`src/rtl/tc_pkg.sv`:
```
// Purpose : shared constants for the parade traffic-controller input conditioning.
// Latency : n/a (constants only).
// Backpressure: n/a.
package tc_pkg;

  localparam int unsigned TC_CLK_HZ      = 100000000;
  localparam int unsigned TC_STEP_CYCLES = 500000000;  // 5 s controller step
  localparam int unsigned TC_DB_CYCLES   = 2000000;    // 20 ms debounce window
  localparam int unsigned TC_FAST_TICK   = 16;
  localparam int unsigned TC_FAST_DB     = 4;
  localparam int unsigned TC_TICK_W      = 32;
  localparam int unsigned TC_DB_W        = 24;

endpackage : tc_pkg

```
`src/rtl/tc_debounce.sv`:
```
// Purpose : 2-flop synchroniser plus counter debounce for one raw asynchronous input.
// Latency : 2 + DB_CYCLES cycles from pin change to stable level change.
// Backpressure: none; free-running, samples every cycle.
//
// Ports:
//   clk    - system clock
//   rst_n  - asynchronous active-low reset
//   din    - raw asynchronous input
//   stable - debounced level (flop output)
module tc_debounce
  import tc_pkg::*;
#(
  parameter int unsigned DB_CYCLES = TC_DB_CYCLES
) (
  input  logic clk,
  input  logic rst_n,
  input  logic din,
  output logic stable
);

  localparam logic [TC_DB_W-1:0] DB_LAST = TC_DB_W'(DB_CYCLES - 1);

  logic               sync1_q, sync2_q;
  logic               stable_q, stable_d;
  logic [TC_DB_W-1:0] cnt_q, cnt_d;

  // The counter only runs while the synced value disagrees with the accepted
  // level; any agreeing cycle restarts the window, so short glitches vanish.
  always_comb begin
    stable_d = stable_q;
    cnt_d    = '0;
    if (sync2_q != stable_q) begin
      if (cnt_q == DB_LAST) begin
        stable_d = ~stable_q;
        cnt_d    = '0;
      end else begin
        cnt_d = cnt_q + 1'b1;
      end
    end
  end

  always_ff @(posedge clk or negedge rst_n) begin
    if (!rst_n) begin
      sync1_q  <= 1'b0;
      sync2_q  <= 1'b0;
      stable_q <= 1'b0;
      cnt_q    <= '0;
    end else begin
      sync1_q  <= din;
      sync2_q  <= sync1_q;
      stable_q <= stable_d;
      cnt_q    <= cnt_d;
    end
  end

  assign stable = stable_q;

endmodule : tc_debounce

```
`src/rtl/tc_input_cond.sv`:
```
// Purpose : debounce P/R/T_A/T_B, latch button presses and deliver them on the step enable.
// Latency : sensors 3 + DB cycles pin-to-output; requests appear the cycle after the next TICK.
// Backpressure: none; requests are held pending until the next TICK, repeats collapse.
//
// Build option: TC_FAST_SIM_EN forces a 16-cycle step and 4-cycle debounce.
// Ports:
//   CLK_100M - 100 MHz system clock        RESET - async active-low reset
//   P, R     - raw parade/release buttons  T_A, T_B - raw traffic sensors
//   TICK     - one-cycle step enable       P_Q, R_Q - requests, held one full step
//   T_A_Q, T_B_Q - debounced sensor levels
module tc_input_cond
  import tc_pkg::*;
#(
  parameter int unsigned TICK_CYCLES = TC_STEP_CYCLES,
  parameter int unsigned DB_CYCLES   = TC_DB_CYCLES
) (
  input  logic CLK_100M,
  input  logic RESET,
  input  logic P,
  input  logic R,
  input  logic T_A,
  input  logic T_B,
  output logic TICK,
  output logic P_Q,
  output logic R_Q,
  output logic T_A_Q,
  output logic T_B_Q
);

`ifdef TC_FAST_SIM_EN
  localparam int unsigned TICK_EFF = TC_FAST_TICK;
  localparam int unsigned DB_EFF   = TC_FAST_DB;
`else
  localparam int unsigned TICK_EFF = TICK_CYCLES;
  localparam int unsigned DB_EFF   = DB_CYCLES;
`endif

  localparam logic [TC_TICK_W-1:0] TICK_LAST = TC_TICK_W'(TICK_EFF - 1);

  logic p_stable, r_stable, ta_stable, tb_stable;

  tc_debounce #(.DB_CYCLES(DB_EFF)) u_db_p  (.clk(CLK_100M), .rst_n(RESET), .din(P),   .stable(p_stable));
  tc_debounce #(.DB_CYCLES(DB_EFF)) u_db_r  (.clk(CLK_100M), .rst_n(RESET), .din(R),   .stable(r_stable));
  tc_debounce #(.DB_CYCLES(DB_EFF)) u_db_ta (.clk(CLK_100M), .rst_n(RESET), .din(T_A), .stable(ta_stable));
  tc_debounce #(.DB_CYCLES(DB_EFF)) u_db_tb (.clk(CLK_100M), .rst_n(RESET), .din(T_B), .stable(tb_stable));

  logic [TC_TICK_W-1:0] cnt_q, cnt_d;
  logic                 tick_q, tick_d;
  logic                 p_prev_q, r_prev_q;
  logic                 p_pend_q, p_pend_d, r_pend_q, r_pend_d;
  logic                 p_q_q, p_q_d, r_q_q, r_q_d;
  logic                 ta_q_q, tb_q_q;
  logic                 p_rise, r_rise;

  assign p_rise = p_stable & ~p_prev_q;
  assign r_rise = r_stable & ~r_prev_q;

  always_comb begin
    cnt_d = (cnt_q == TICK_LAST) ? '0 : cnt_q + 1'b1;
    // Registered so TICK is high exactly while cnt_q holds the last count.
    tick_d = (cnt_d == TICK_LAST);

    p_pend_d = p_pend_q | p_rise;
    r_pend_d = r_pend_q | r_rise;
    p_q_d    = p_q_q;
    r_q_d    = r_q_q;
    if (tick_q) begin
      // Release has priority; a losing parade request is dropped, not deferred.
      r_q_d    = r_pend_q;
      p_q_d    = p_pend_q & ~r_pend_q;
      // An edge landing on the tick itself is kept for the following step.
      p_pend_d = p_rise;
      r_pend_d = r_rise;
    end
  end

  always_ff @(posedge CLK_100M or negedge RESET) begin
    if (!RESET) begin
      cnt_q    <= '0;
      tick_q   <= 1'b0;
      p_prev_q <= 1'b0;
      r_prev_q <= 1'b0;
      p_pend_q <= 1'b0;
      r_pend_q <= 1'b0;
      p_q_q    <= 1'b0;
      r_q_q    <= 1'b0;
      ta_q_q   <= 1'b0;
      tb_q_q   <= 1'b0;
    end else begin
      cnt_q    <= cnt_d;
      tick_q   <= tick_d;
      p_prev_q <= p_stable;
      r_prev_q <= r_stable;
      p_pend_q <= p_pend_d;
      r_pend_q <= r_pend_d;
      p_q_q    <= p_q_d;
      r_q_q    <= r_q_d;
      ta_q_q   <= ta_stable;
      tb_q_q   <= tb_stable;
    end
  end

  assign TICK  = tick_q;
  assign P_Q   = p_q_q;
  assign R_Q   = r_q_q;
  assign T_A_Q = ta_q_q;
  assign T_B_Q = tb_q_q;

endmodule : tc_input_cond

```
`config.mk`:
```
export PLATFORM = ihp-sg13g2
export DESIGN_NAME = tc_input_cond
export DESIGN_NICKNAME = d
export VERILOG_FILES = /design/src/rtl/tc_pkg.sv /design/src/rtl/tc_debounce.sv /design/src/rtl/tc_input_cond.sv
export SDC_FILE = /design/constraint.sdc
export NUM_CORES = 1
export LEC_CHECK = 0
export BUFFER_PORTS_ARGS = -buffer_cell sg13g2_buf_1
export CAP_MARGIN = 10
export CORE_AREA = 35 35 290 166
export CTS_CLUSTER_DIAMETER = 120
export CTS_CLUSTER_SIZE = 5
export DETAILED_ROUTE_END_ITERATION = 7
export DIE_AREA = 0 0 325 201
export PLACE_DENSITY = 0.54
export REMOVE_ABC_BUFFERS = 1
export SETUP_SLACK_MARGIN = 0.2
export SLEW_MARGIN = 20
export SYNTH_ARGS = -nofsm -noshare
export SYNTH_HDL_FRONTEND = slang
export SYNTH_SLANG_ARGS = --single-unit
```
`constraint.sdc`:
```
create_clock -name CLK_100M -period 3 [get_ports CLK_100M]
set_input_delay 0.6 -clock CLK_100M [delete_from_list [all_inputs] [get_ports CLK_100M]]
set_output_delay 0.6 -clock CLK_100M [all_outputs]
set_load 0.03 [all_outputs]
```
# Word-level counts from Yosys, hierarchy flattened
# Cells that the tools add are included.
[totals] inputBits=6 out_inout_bits=5 elab_cells=68 regBits=149
[op_classes] eq_ne=10 n_mux=11 n_bitwise=12 addsub=5 n_reduce_logical=4
[op_table] operator="$mux W24" n=8
[op_table] operator="$add A24 B1 Y24 const B" n=4
[op_table] operator="$eq A24 B21 Y1 const B" n=4
[op_table] operator="$eq A32 B29 Y1 const B" n=2
[op_table] operator="$add A32 B1 Y32 const B" n=1
[op_table] operator="$mux W32" n=1
[op_table] operator="$reduce_and A2 Y1" n=4
[op_table] operator="$not A1 Y1" n=7
[op_table] operator="$ne A1 B1 Y1" n=4
[op_table] operator="$and A1 B1 Y1" n=3
[op_table] operator="$mux W1" n=2
[op_table] operator="$or A1 B1 Y1" n=2

# Longest topological paths before layout
# Gate-level depths: netlist (run 1).
[logic_depth] depth_word=4 mapped_depth=9 depth_no_buf=6

# Cells and area by module
# A second synthesis (run 1) with hierarchy kept.
[unflattened] hier_cells=763 area_unflattened_um2=14099.7
[modules_own_cells] mod="tc_debounce" cells_per_inst=146 area_each_um2=2654.5 instances=4 seq_area_each_um2=1322.7
[modules_own_cells] mod="tc_input_cond" cells_per_inst=179 area_each_um2=3481.8 instances=1 seq_area_each_um2=2008.5

# Worst setup path after synthesis (run 1)
# Ideal clock, no wire load.
[synth_path] kind="register to register" startpoint="register cnt_q[5]" endpoint="register tick_q (netlist: TICK)" setup_ns=0.136 arrival_ns=1.220 stages_incl_launch_ff=10 path_buffers=3 t_required_ns=2.864 period_less_slack_ns=1.356 path_slack_ns=1.644 path_cell_list="dfrbpq_1 buf_2 nand4_1 buf_1 nor2_1 nand4_1 buf_1 mux2_1 nand4_1 nor4_2"
[synth_via] elab_chain_len=3 word_cells_on_any_way=4 cone_classes="1 x add/sub; 2 x eq/ne; 1 x mux"
[synth_rtl] item="start, declared" line_no="tc_input_cond.sv:47" text="logic [TC_TICK_W-1:0] cnt_q, cnt_d;"
[synth_rtl] item="start signal, assigned" line_no="tc_input_cond.sv:90" text="cnt_q <= cnt_d;"
[synth_rtl] item="$add A32 B1 Y32 / $eq A32 B29 Y1 (equally long branches)" line_no="tc_input_cond.sv:59" text="cnt_d = (cnt_q == TICK_LAST) ? '0 : cnt_q + 1'b1;"
[synth_rtl] item="$mux W32 (*)" line_no="tc_input_cond.sv:59"
[synth_rtl] item="$eq A32 B29 Y1 (*)" line_no="tc_input_cond.sv:61" text="tick_d = (cnt_d == TICK_LAST);"
[synth_rtl] item="net tick_d" line_no="tc_input_cond.sv:48" text="logic tick_q, tick_d;"
[synth_rtl] item="end signal, assigned" line_no="tc_input_cond.sv:91" text="tick_q <= tick_d;"
[synth_rtl] item="end, declared" line_no="tc_input_cond.sv:48"
# The timed path passes the listed nets; every way through them passes the cells marked *.
# A chain may end at the register's enable or synchronous reset.

# Worst setup path in the final report (run 1)
[layout_path] startpoint="register cnt_q[0]" endpoint="register tick_q (netlist: TICK)"
# The elaborated chain is that of the path after synthesis.

==> impl_metrics.toml, run 1 <==
[cts]
cts_sinks = 149
tritoncts = "built"
clkTransAtPathRegs_ps = 30
clockRootBuffer = "buf_8"
postCtsSetupRepairBufs = 0
clk-insertion-delay-late_ps = 370
htree_levels = 5
cts_made_buffers = 49
postCtsResizedCells = 0
cts.hold.buffers_added = 0
cts_buffer_depth = 3

[synthesis]
synth_common_cells = "149 x dfrbpq_1, 127 x nor2_1, 64 x xnor2_1, 55 x xor2_1, 50 x nand4_1"
yosysWarnings = 1
yosys.area.top_type = "dfrbpq_1"
postSynthAreaPerCell_sq_um = 18.4
post-synth-top-count-cell = "dfrbpq_1"
synth_seq_area_share = 0.568
synth-main-ff-cell = "dfrbpq_1"
synth-seq-cells = 149
netlist_instances = 699
synthTopCellsByArea = "dfrbpq_1 57%, xnor2_1 7.2%, nor2_1 7.2%"
synth_cell_type_count = 30
synth_area_sq_um = 12900
synth_top_area_frac = 0.568

[grt]
grt_util_all_layers = 0.0378
antenna_found_initial = 0
grt_start_max_net_pins = 17
grt_pass1_wl_um = 30600
overflow = 0
grt_pass1_vias = 5088

[drt]
dr_wl_metal4_um = 37
detail_route.iter0.violations = 153
via_per_inst = 6.18
dr_wl_metal3_um = 8590
drc = 0
routedWlPerCell_um = 23.5
drt_wl_total_um = 18000
wl_metal2_um = 9360
dr_total_vias = 4726
drtAntennaViolNets = 0
dr.pass1.iters = 4

[timing]
fmax_ghz = 0.543
worstMarginPinSlew_ps = 419
setup_tns_ps = 0
slew_headroom = 0.833
period_minus_slack_ps = 1840
final.setup.worst_slack_ps = 1160
rsz0062_at_grt = "no"
slew_viol_final = 0
hold_viol = 0
drv_fanout = 1
setup_viol = 0
finalCritPeriodShare = 0.614
skew_ps = 13.5

[floorplanning]
die_x_um = 325
io_pins = 11
dieArea_sq_um = 65300
die_height_um = 201
initial_core_util = 0.404
coreArea_sq_um = 31800
rows = 33
taps = 0

[power_and_ir_drop]
p_leak_nw = 1160
ir_worst_vdd_mv = 5.72
powerDensity_nw_per_um2 = 351

[finish]
fillers = 1843
drive_above_1_share = 0.0784
nNetsFinal = 762
antennaDiodeCount = 0
area_delta_synth_final_pct = 12.1

[placed_design]
hpwl_um = 12800
gp_congestion = 0.458
place_worst_setup_slack_ps = 1160
io_buffers = 10

[critical_path]
end_kind = "flop"
cp_common_cell = "nand4_1"
critical_path_buf_inv_count = 0
crit_chain = "nand4_1, nor2_1, nand4_1, mux2_1, nand4_1, nor4_2"
worstPathRequired_ps = 3230
crit_path_start_kind = "flop"
arrival_ps = 2070
cp_max_fo = 7
crit_slowest_cell = "nand4_1"
crit_family = "simple AND/OR/NAND/NOR gates"
worst_path_largest_cell_delay_ps = 390
critical_path_class = "reg2reg"

[status]
run_status = "finished with violations"
violations = "fanout limit"

[flow_run]
maxCapViolations = 0

[min_path]
hold_path_class = "reg2reg"
-- cells by family (layout without fill, tap and decap cells) --
| family | count (synthesis) | in the layout | share of synthesized area |
|---|---|---|---|
| XOR/XNOR | 119 | 119 | 0.134 |
| flip-flops | 149 | 149 | 0.568 |
| multiplexers | 6 | 6 | 0.00847 |
| AND/OR/NAND/NOR | 336 | 336 | 0.235 |
| AO/OA/AOI/OAI | 21 | 21 | 0.0157 |
| buffers and inverters | 68 | 134 | 0.0380 |
-- layout make-up --
cell class                 count  area [sq um]  share of cell area
clock buffer                  49          1500               0.104
clock inverter                11          59.9             0.00416
sequential                   149          7300               0.507
inverter                      30           163              0.0113
multi-input combinational    482          5060               0.351
timing repair buffer          44           319              0.0222
-- cells in the final DEF, fill, tap and decap left out, types with 16 or more instances in the layout --
cell type / instances
xor2_1: 55
buf_1: 44
nand2_1: 46
inv_1: 41
nor2_1: 127
dfrbpq_1: 149
nand4_1: 50
buf_16: 16
buf_8: 33
nand3_1: 35
xnor2_1: 64
-- worst paths after layout --
check	to	slack (ps)	cells past startpoint	from
worst max-delay path	TICK$_DFF_PN0_	1160	6	cnt_q[0]$_DFF_PN0_
worst min-delay path	u_db_p.sync2_q$_DFF_PN0_	190	0	u_db_p.sync1_q$_DFF_PN0_
worst max register to register	TICK$_DFF_PN0_	1160	6	cnt_q[0]$_DFF_PN0_
worst min register to register	u_db_p.sync2_q$_DFF_PN0_	190	0	u_db_p.sync1_q$_DFF_PN0_
max in group asynchronous	u_db_ta.stable$_DFFE_PN0P_	1760	4	RESET
min in group asynchronous	cnt_q[9]$_DFF_PN0_	690	2	RESET
-- per-stage QoR --
step	std cells	cell area, sq um	power, mW	utilization	hold WS (ps)
global placement	705	12800	2.79	0.404	185
finish	765	14400	5.05	0.453	186
CTS	765	14400	5.09	0.453	184
global route	765	14400	5.20	0.453	177
detailed placement	705	12800	2.80	0.404	184
floorplan	661	12500	2.75	-	184
-- per-layer routing --
| metal | share of wire | global-route usage |
|---|---|---|
| Metal2 | 0.52 | 0.0864 |
| Metal3 | 0.48 | 0.0669 |
| Metal4 | 0.0021 | 0 |
| Metal5 | 0 | 0 |
-- power breakdown --
group / total (mW) / internal [mW] / switching [mW]
clock network: 2.28 / 1.59 / 0.689
registers: 2.71 / 2.70 / 0.0102
logic: 0.0599 / 0.0160 / 0.0438
total: 5.05 / 4.31 / 0.743
-- registers in the layout (all words and copies together) (netlist names), 24 cells and up --
register	cells
u_db_p.cnt_q	24
u_db_tb.cnt_q	24
cnt_q	32
u_db_ta.cnt_q	24
u_db_r.cnt_q	24
No activity file was read; power rests on OpenSTA's default activity.
==> inputs of run 2 (changes only) <==
--- a/config.mk
+++ b/config.mk
@@ -5,14 +5,15 @@
 export SDC_FILE = /design/constraint.sdc
 export NUM_CORES = 1
 export LEC_CHECK = 0
+export ABC_AREA = 1
 export BUFFER_PORTS_ARGS = -buffer_cell sg13g2_buf_1
 export CAP_MARGIN = 10
-export CORE_AREA = 35 35 290 166
+export CORE_AREA = 35 35 284 163
 export CTS_CLUSTER_DIAMETER = 120
 export CTS_CLUSTER_SIZE = 5
 export DETAILED_ROUTE_END_ITERATION = 7
-export DIE_AREA = 0 0 325 201
-export PLACE_DENSITY = 0.54
+export DIE_AREA = 0 0 319 198
+export PLACE_DENSITY = 0.57
 export REMOVE_ABC_BUFFERS = 1
 export SETUP_SLACK_MARGIN = 0.2
 export SLEW_MARGIN = 20
==> constraint.sdc (replaced) <==
create_clock -name CLK_100M -period 1.6 [get_ports CLK_100M]
set_input_delay 0.32 -clock CLK_100M [delete_from_list [all_inputs] [get_ports CLK_100M]]
set_output_delay 0.32 -clock CLK_100M [all_outputs]
set_load 0.03 [all_outputs]
==> run 2 against run 1 <==
Effect of this change:
- the flow finishes with violations (fanout limit, setup timing)
- worst hold slack got worse by 150 ps
- synthesized area decreased by 4.6%
- first-iteration DRC count increased by 150%
- largest cell class unchanged
- highest routed layer is now Metal5
==> impl_metrics.toml, run 2 <==
[status]
run_status = "finished with violations"
violations = "fanout limit, setup timing"

[timing]
finalCritPeriodShare = 1.33
rsz0062_at_grt = "yes"
setup_viol = 74
drv_fanout = 1
slew_headroom = 0.900
period_minus_slack_ps = 2120
slew_viol_final = 0
hold_slack_ps = 33.2
hold_viol = 0
skew_ps = 8.23
setup_tns_ps = -21970
final.setup.worst_slack_ps = -525
fmax_ghz = 0.471
worstMarginPinSlew_ps = 251

[critical_path]
crit_slowest_cell = "dfrbpq_1"
arrival_ps = 2360
cp_common_cell = "buf_1"
worstPathRequired_ps = 1840
critical_path_buf_inv_count = 14
critical_path_class = "reg2reg"
crit_path_start_kind = "flop"
end_kind = "flop"
worst_path_largest_cell_delay_ps = 190
crit_family = "buffers and inverters"
cp_max_fo = 2
crit_chain = "nand2_2, nor2b_2, nand2_2, nor2b_2, nand2_2, nor2b_2, nand2_2, nor3_2, buf_1, buf_1, buf_2, buf_2, buf_2, buf_1, buf_1, buf_2, buf_1, buf_1, buf_1, buf_1, buf_1, buf_2, nor2_2, nor3_2"

[flow_run]
maxCapViolations = 0

[drt]
dr_wl_metal3_um = 10800
dr.pass1.iters = 5
dr_wl_metal4_um = 1450
dr_total_vias = 6897
drtAntennaViolNets = 0
routedWlPerCell_um = 21.5
drt_wl_total_um = 27100
wl_metal2_um = 14800
via_per_inst = 5.47
drc = 0
detail_route.iter0.violations = 381

[synthesis]
synthTopCellsByArea = "dfrbpq_1 60%, nor3_1 8.1%, nor2_1 7.6%"
post-synth-top-count-cell = "dfrbpq_1"
synth_common_cells = "149 x dfrbpq_1, 128 x nor2_1, 110 x nor3_1, 100 x inv_1, 65 x nand2_1"
synth_top_area_frac = 0.595
postSynthAreaPerCell_sq_um = 16.8
synth-seq-cells = 149
synth_seq_area_share = 0.595
yosys.area.top_type = "dfrbpq_1"
yosysWarnings = 1
synth_area_sq_um = 12300
synth_cell_type_count = 24
synth-main-ff-cell = "dfrbpq_1"
netlist_instances = 729

[finish]
largest_reg_flops = 32
area_delta_synth_final_pct = 51.1
antennaDiodeCount = 0
final_cells = 1262
regMostFlops = "cnt_q"
mostFrequentLayoutCell = "buf_1"
drive_above_1_share = 0.319
nNetsFinal = 1259
layout_common_cells = "369 x buf_1, 140 x dfrbpq_1, 90 x buf_2"

[power_and_ir_drop]
netSwitchingFraction = 0.152
p_switching_mw = 1.46
p_comb_frac = 0.016
seq_power_share = 0.531
p_leak_nw = 929
total_power_mw = 9.55
ir_worst_vdd_mv = 8.22
powerDensity_nw_per_um2 = 515
intPower_mw = 8.09
power.share.clock = 0.453

[cts]
cts_made_buffers = 49
clkTransAtPathRegs_ps = 30
tritoncts = "built"
cts_sinks = 149
clk-insertion-delay-late_ps = 370
clockRootBuffer = "buf_8"
cts_buffer_depth = 3
htree_levels = 5

[floorplanning]
die_height_um = 198
rows = 33
die_x_um = 319
taps = 0
io_pins = 11
initial_core_util = 0.395
coreArea_sq_um = 31000
dieArea_sq_um = 63200

[grt]
grt_pass1_wl_um = 39700
grt_util_all_layers = 0.0509
grt_pass1_vias = 6788
overflow = 0
grt_start_max_net_pins = 17
antenna_found_initial = 0

[placed_design]
hpwl_um = 14800
dp_cells = 950
io_buffers = 10
gp_congestion = 0.454

[min_path]
hold_path_class = "in2reg"
-- run 2: power groups by stage --
stage	registers (mW)	logic, mW	clock network, mW
final	5.07	0.150	4.32
after global routing	5.07	0.166	4.53
after CTS	5.07	0.140	4.35
after detailed placement	5.11	0.134	0
after global placement	5.11	0.130	0
after floorplan	5.11	0.0309	0
-- run 2: area by class of cell --
cell class,count,area (sq um)
clock buffer,49,1500
multi-input combinational,475,5090
clock inverter,11,59.9
inverter,101,651
timing repair buffer,477,3900
fill,1530,12500
sequential,149,7320
-- run 2: repair_timing --
action                     4_1_cts  5_1_grt
setup buffers                  187       64
setup endpoints to repair       59       92
pin swaps                       28       51
hold endpoints to repair         0        1
resized for setup               98      193
hold buffers                     0        1
-- run 2: worst paths after layout --
path	start	endpoint	slack (ps)	cells after the start
min in group asynchronous	RESET	u_db_tb.cnt_q[0]$_DFF_PN0_	430	2
worst min-delay path	P	u_db_p.sync1_q$_DFF_PN0_	30	1
worst min register to register	u_db_ta.sync1_q$_DFF_PN0_	u_db_ta.sync2_q$_DFF_PN0_	190	0
max in group asynchronous	RESET	u_db_ta.cnt_q[7]$_DFF_PN0_	790	3
worst max register to register	u_db_r.cnt_q[1]$_DFF_PN0_	u_db_r.cnt_q[10]$_DFF_PN0_	-520	24
worst max-delay path	u_db_r.cnt_q[1]$_DFF_PN0_	u_db_r.cnt_q[10]$_DFF_PN0_	-520	24
-- run 2: cells by family after synthesis --
kind of cell / synth area share
buf+inv: 0.0474
xor+xnor: 0.0249
simple gates: 0.313
compound gates: 0.0130
flops: 0.595
mux: 0.00592
-- run 2: through the flow --
stage | utilization | cell area (sq um) | setup WS, ps
after global routing | 0.597 | 18500 | -671
after CTS | 0.555 | 17200 | -428
after detailed placement | 0.449 | 13900 | -513
after floorplan | - | 12200 | -440
final | 0.597 | 18500 | -525
after global placement | 0.449 | 13900 | -462
-- run 2: routing by layer --
metal | vias to the layer above | global-route usage | share of wire
Metal5 | - | 0 | 0.00092
Metal4 | 4 | 0.00241 | 0.054
Metal2 | 3120 | 0.124 | 0.54
Metal1 | 3520 | - | -
Metal3 | 253 | 0.0817 | 0.40
-- run 2: worst register-to-register path, stage delays in order (launching register included) --
cell and delay (ps):
dfrbpq_1 190, nand2_2 60, nor2b_2 80, nand2_2 80
nor2b_2 70, nand2_2 60, nor2b_2 80, nand2_2 70
nor3_2 140, buf_1 110, buf_1 80, buf_2 80
buf_2 70, buf_2 60, buf_1 60, buf_1 70
buf_2 70, buf_1 70, buf_1 70, buf_1 70
buf_1 70, buf_1 80, buf_2 80, nor2_2 30
nor3_2 90
==> inputs of run 3 (changes only) <==
--- a/config.mk
+++ b/config.mk
@@ -8,15 +8,19 @@
 export ABC_AREA = 1
 export BUFFER_PORTS_ARGS = -buffer_cell sg13g2_buf_1
 export CAP_MARGIN = 10
-export CORE_AREA = 35 35 284 163
+export CELL_PAD_IN_SITES_DETAIL_PLACEMENT = 1
+export CELL_PAD_IN_SITES_GLOBAL_PLACEMENT = 1
+export CORE_AREA = 35 35 293 168
 export CTS_CLUSTER_DIAMETER = 120
 export CTS_CLUSTER_SIZE = 5
 export DETAILED_ROUTE_END_ITERATION = 7
-export DIE_AREA = 0 0 319 198
-export PLACE_DENSITY = 0.57
+export DIE_AREA = 0 0 328 203
+export PLACE_DENSITY = 0.68
+export RECOVER_POWER = 50
 export REMOVE_ABC_BUFFERS = 1
 export SETUP_SLACK_MARGIN = 0.2
 export SLEW_MARGIN = 20
 export SYNTH_ARGS = -nofsm -noshare
 export SYNTH_HDL_FRONTEND = slang
+export SYNTH_HIERARCHICAL = 1
 export SYNTH_SLANG_ARGS = --single-unit
==> run 3 against run 2 <==
Effect of this change:
- the run still ends with fanout limit, setup timing unresolved
- flip-flop and latch count unchanged
- combinational power up 11%
- register-to-register slack better by 420 ps
- clock skew down 1.4 ps
- critical path type unchanged
==> impl_metrics.toml, run 3 <==
[status]
run_status = "finished with violations"
violations = "fanout limit, setup timing"

[cts]
htree_levels = 5
cts_buffer_depth = 3
tritoncts = "built"
cts_made_buffers = 49
clk-insertion-delay-late_ps = 360
clkTransAtPathRegs_ps = 30
cts_sinks = 149
cts.hold.buffers_added = 0
clockRootBuffer = "buf_8"

[power_and_ir_drop]
powerDensity_nw_per_um2 = 541
p_leak_nw = 946
ir_worst_vdd_mv = 9.70
total_power_mw = 9.56

[drt]
drtAntennaViolNets = 0
detail_route.iter0.violations = 286
drt_wl_total_um = 26900
drc = 0
via_per_inst = 5.56
dr.pass1.iters = 5
dr_total_vias = 6545
routedWlPerCell_um = 22.9

[critical_path]
cp_max_fo = 6
end_kind = "flop"
arrival_ps = 1940
critical_path_class = "reg2reg"
crit_path_start_kind = "flop"
worstPathRequired_ps = 1840

[floorplanning]
coreArea_sq_um = 33100
rows = 34
initial_core_util = 0.396
io_pins = 11
die_x_um = 328
dieArea_sq_um = 66600
die_height_um = 203
taps = 0

[synthesis]
yosysWarnings = 7
synth-seq-cells = 149
synth-main-ff-cell = "dfrbpq_1"
post-synth-top-count-cell = "nor2_1"
yosys.area.top_type = "dfrbpq_1"
postSynthAreaPerCell_sq_um = 15.3
synth_cell_type_count = 24
synth_seq_area_share = 0.556
synthTopCellsByArea = "dfrbpq_1 56%, nor2_1 8.7%, inv_1 6.1%"
synth_top_area_frac = 0.556
netlist_instances = 856
synth_area_sq_um = 13100
synth_common_cells = "157 x nor2_1, 149 x dfrbpq_1, 146 x inv_1, 105 x nand2_1, 85 x nor3_1"

[finish]
multi_input_area_sq_um = 5660
regMostFlops = "cnt_q"
antennaDiodeCount = 0
final_area_sq_um = 17700
area_delta_synth_final_pct = 34.8
drive_above_1_share = 0.280
largest_reg_flops = 32
register_area_sq_um = 7320
mostFrequentLayoutCell = "buf_1"
fillers = 2264
layout_common_cells = "203 x buf_1, 135 x dfrbpq_1, 135 x inv_1"
nNetsFinal = 1175

[timing]
setup_viol = 10
fmax_ghz = 0.588
skew_ps = 6.84
hold_slack_ps = 36.6
period_minus_slack_ps = 1700
slew_headroom = 0.845
drv_fanout = 1
rsz0062_at_grt = "yes"
hold_viol = 0
final.setup.worst_slack_ps = -100
worstMarginPinSlew_ps = 389
finalCritPeriodShare = 1.06
slew_viol_final = 0

[grt]
overflow = 0
grt_pass1_wl_um = 41700
grt_util_all_layers = 0.0496
grt_start_max_net_pins = 17
antenna_found_initial = 0
grt_pass1_vias = 6930

[placed_design]
place_worst_setup_slack_ps = -103
gp_congestion = 0.453
hpwl_um = 16800
io_buffers = 10
placed_area_sq_um = 13900

[min_path]
hold_path_class = "in2reg"

[flow_run]
maxCapViolations = 0
[run 3: cell types whose count changed in the layout (fill, tap and decap cells not counted), moves of 26 or more]
cell     before  now
nand2_1      41   71
buf_2        90   50
buf_1       369  203
inv_1        80  135
nand3_1      19   57
nor2b_2      28    2
[run 3: cell type report]
class,instances,area share
clock buffers,49,0.0850
clock inverters,11,0.00338
inverters,147,0.0494
multi-input cells,556,0.320
flip-flops and latches,149,0.414
repair buffers,266,0.128
[run 3: cell families (layout without fill, tap and decap cells)]
kind of cell,after synthesis,count (layout),synth area share
flops,149,149,0.556
mux,4,4,0.00553
xor+xnor,16,16,0.0177
compound gates,21,21,0.0149
simple gates,515,515,0.342
buf+inv,151,473,0.0633
[run 3: per-layer routing]
| layer | vias to the layer above | wire length (um) | track usage |
|---|---|---|---|
| Metal1 | 3497 | - | - |
| Metal2 | 2981 | 16000 | 0.127 |
| Metal3 | 65 | 10500 | 0.0753 |
| Metal4 | 2 | 360 | 0.00119 |
| Metal5 | - | 1 | 0 |
[run 3: worst paths after layout]
check	slack, ps	cells past startpoint	end	startpoint
min reg2reg	190	0	u_db_ta/sync2_q$_DFF_PN0_	u_db_ta/sync1_q$_DFF_PN0_
min	40	1	u_db_tb/sync1_q$_DFF_PN0_	T_B
max in group asynchronous	750	3	u_db_ta/cnt_q[12]$_DFF_PN0_	RESET
min in group asynchronous	420	2	P_Q$_DFFE_PN0P_	RESET
max reg2reg	-100	13	cnt_q[29]$_DFF_PN0_	cnt_q[0]$_DFF_PN0_
max	-100	13	cnt_q[29]$_DFF_PN0_	cnt_q[0]$_DFF_PN0_
[run 3: through the flow]
step | cells | util | setup TNS (ps)
2_1_floorplan | 852 | - | -797
3_3_place_gp | 964 | 0.421 | -85.7
3_5_place_dp | 964 | 0.421 | -326
4_1_cts | 1113 | 0.496 | -434
5_1_grt | 1178 | 0.534 | -3600
6_report | 1178 | 0.534 | -628
[run 3: what timing repair did]
item                                    4_1_cts  5_1_grt
endpoints found under the setup margin       47       85
setup buffers                                89       65
resized for setup                            69      168
pin swaps                                    53       80
gates cloned                                  0        0
[run 3: where the power goes]
| group | switching (mW) | internal (mW) | total [mW] |
|---|---|---|---|
| logic | 0.113 | 0.0522 | 0.166 |
| clock network | 1.34 | 2.98 | 4.32 |
| registers | 0.0116 | 5.07 | 5.08 |
[run 3: critical path, cell delays in order, from the launching register on]
cell      delay, ps
dfrbpq_2        190
nand2_2          60
nor2_2           70
nand4_1         150
nor3_2          120
nand3_1         120
nor2_2           80
nand3_1         120
nor2_2          170
nand2_2         110
nor3_2          150
buf_1           100
buf_1            70
xnor2_1          80
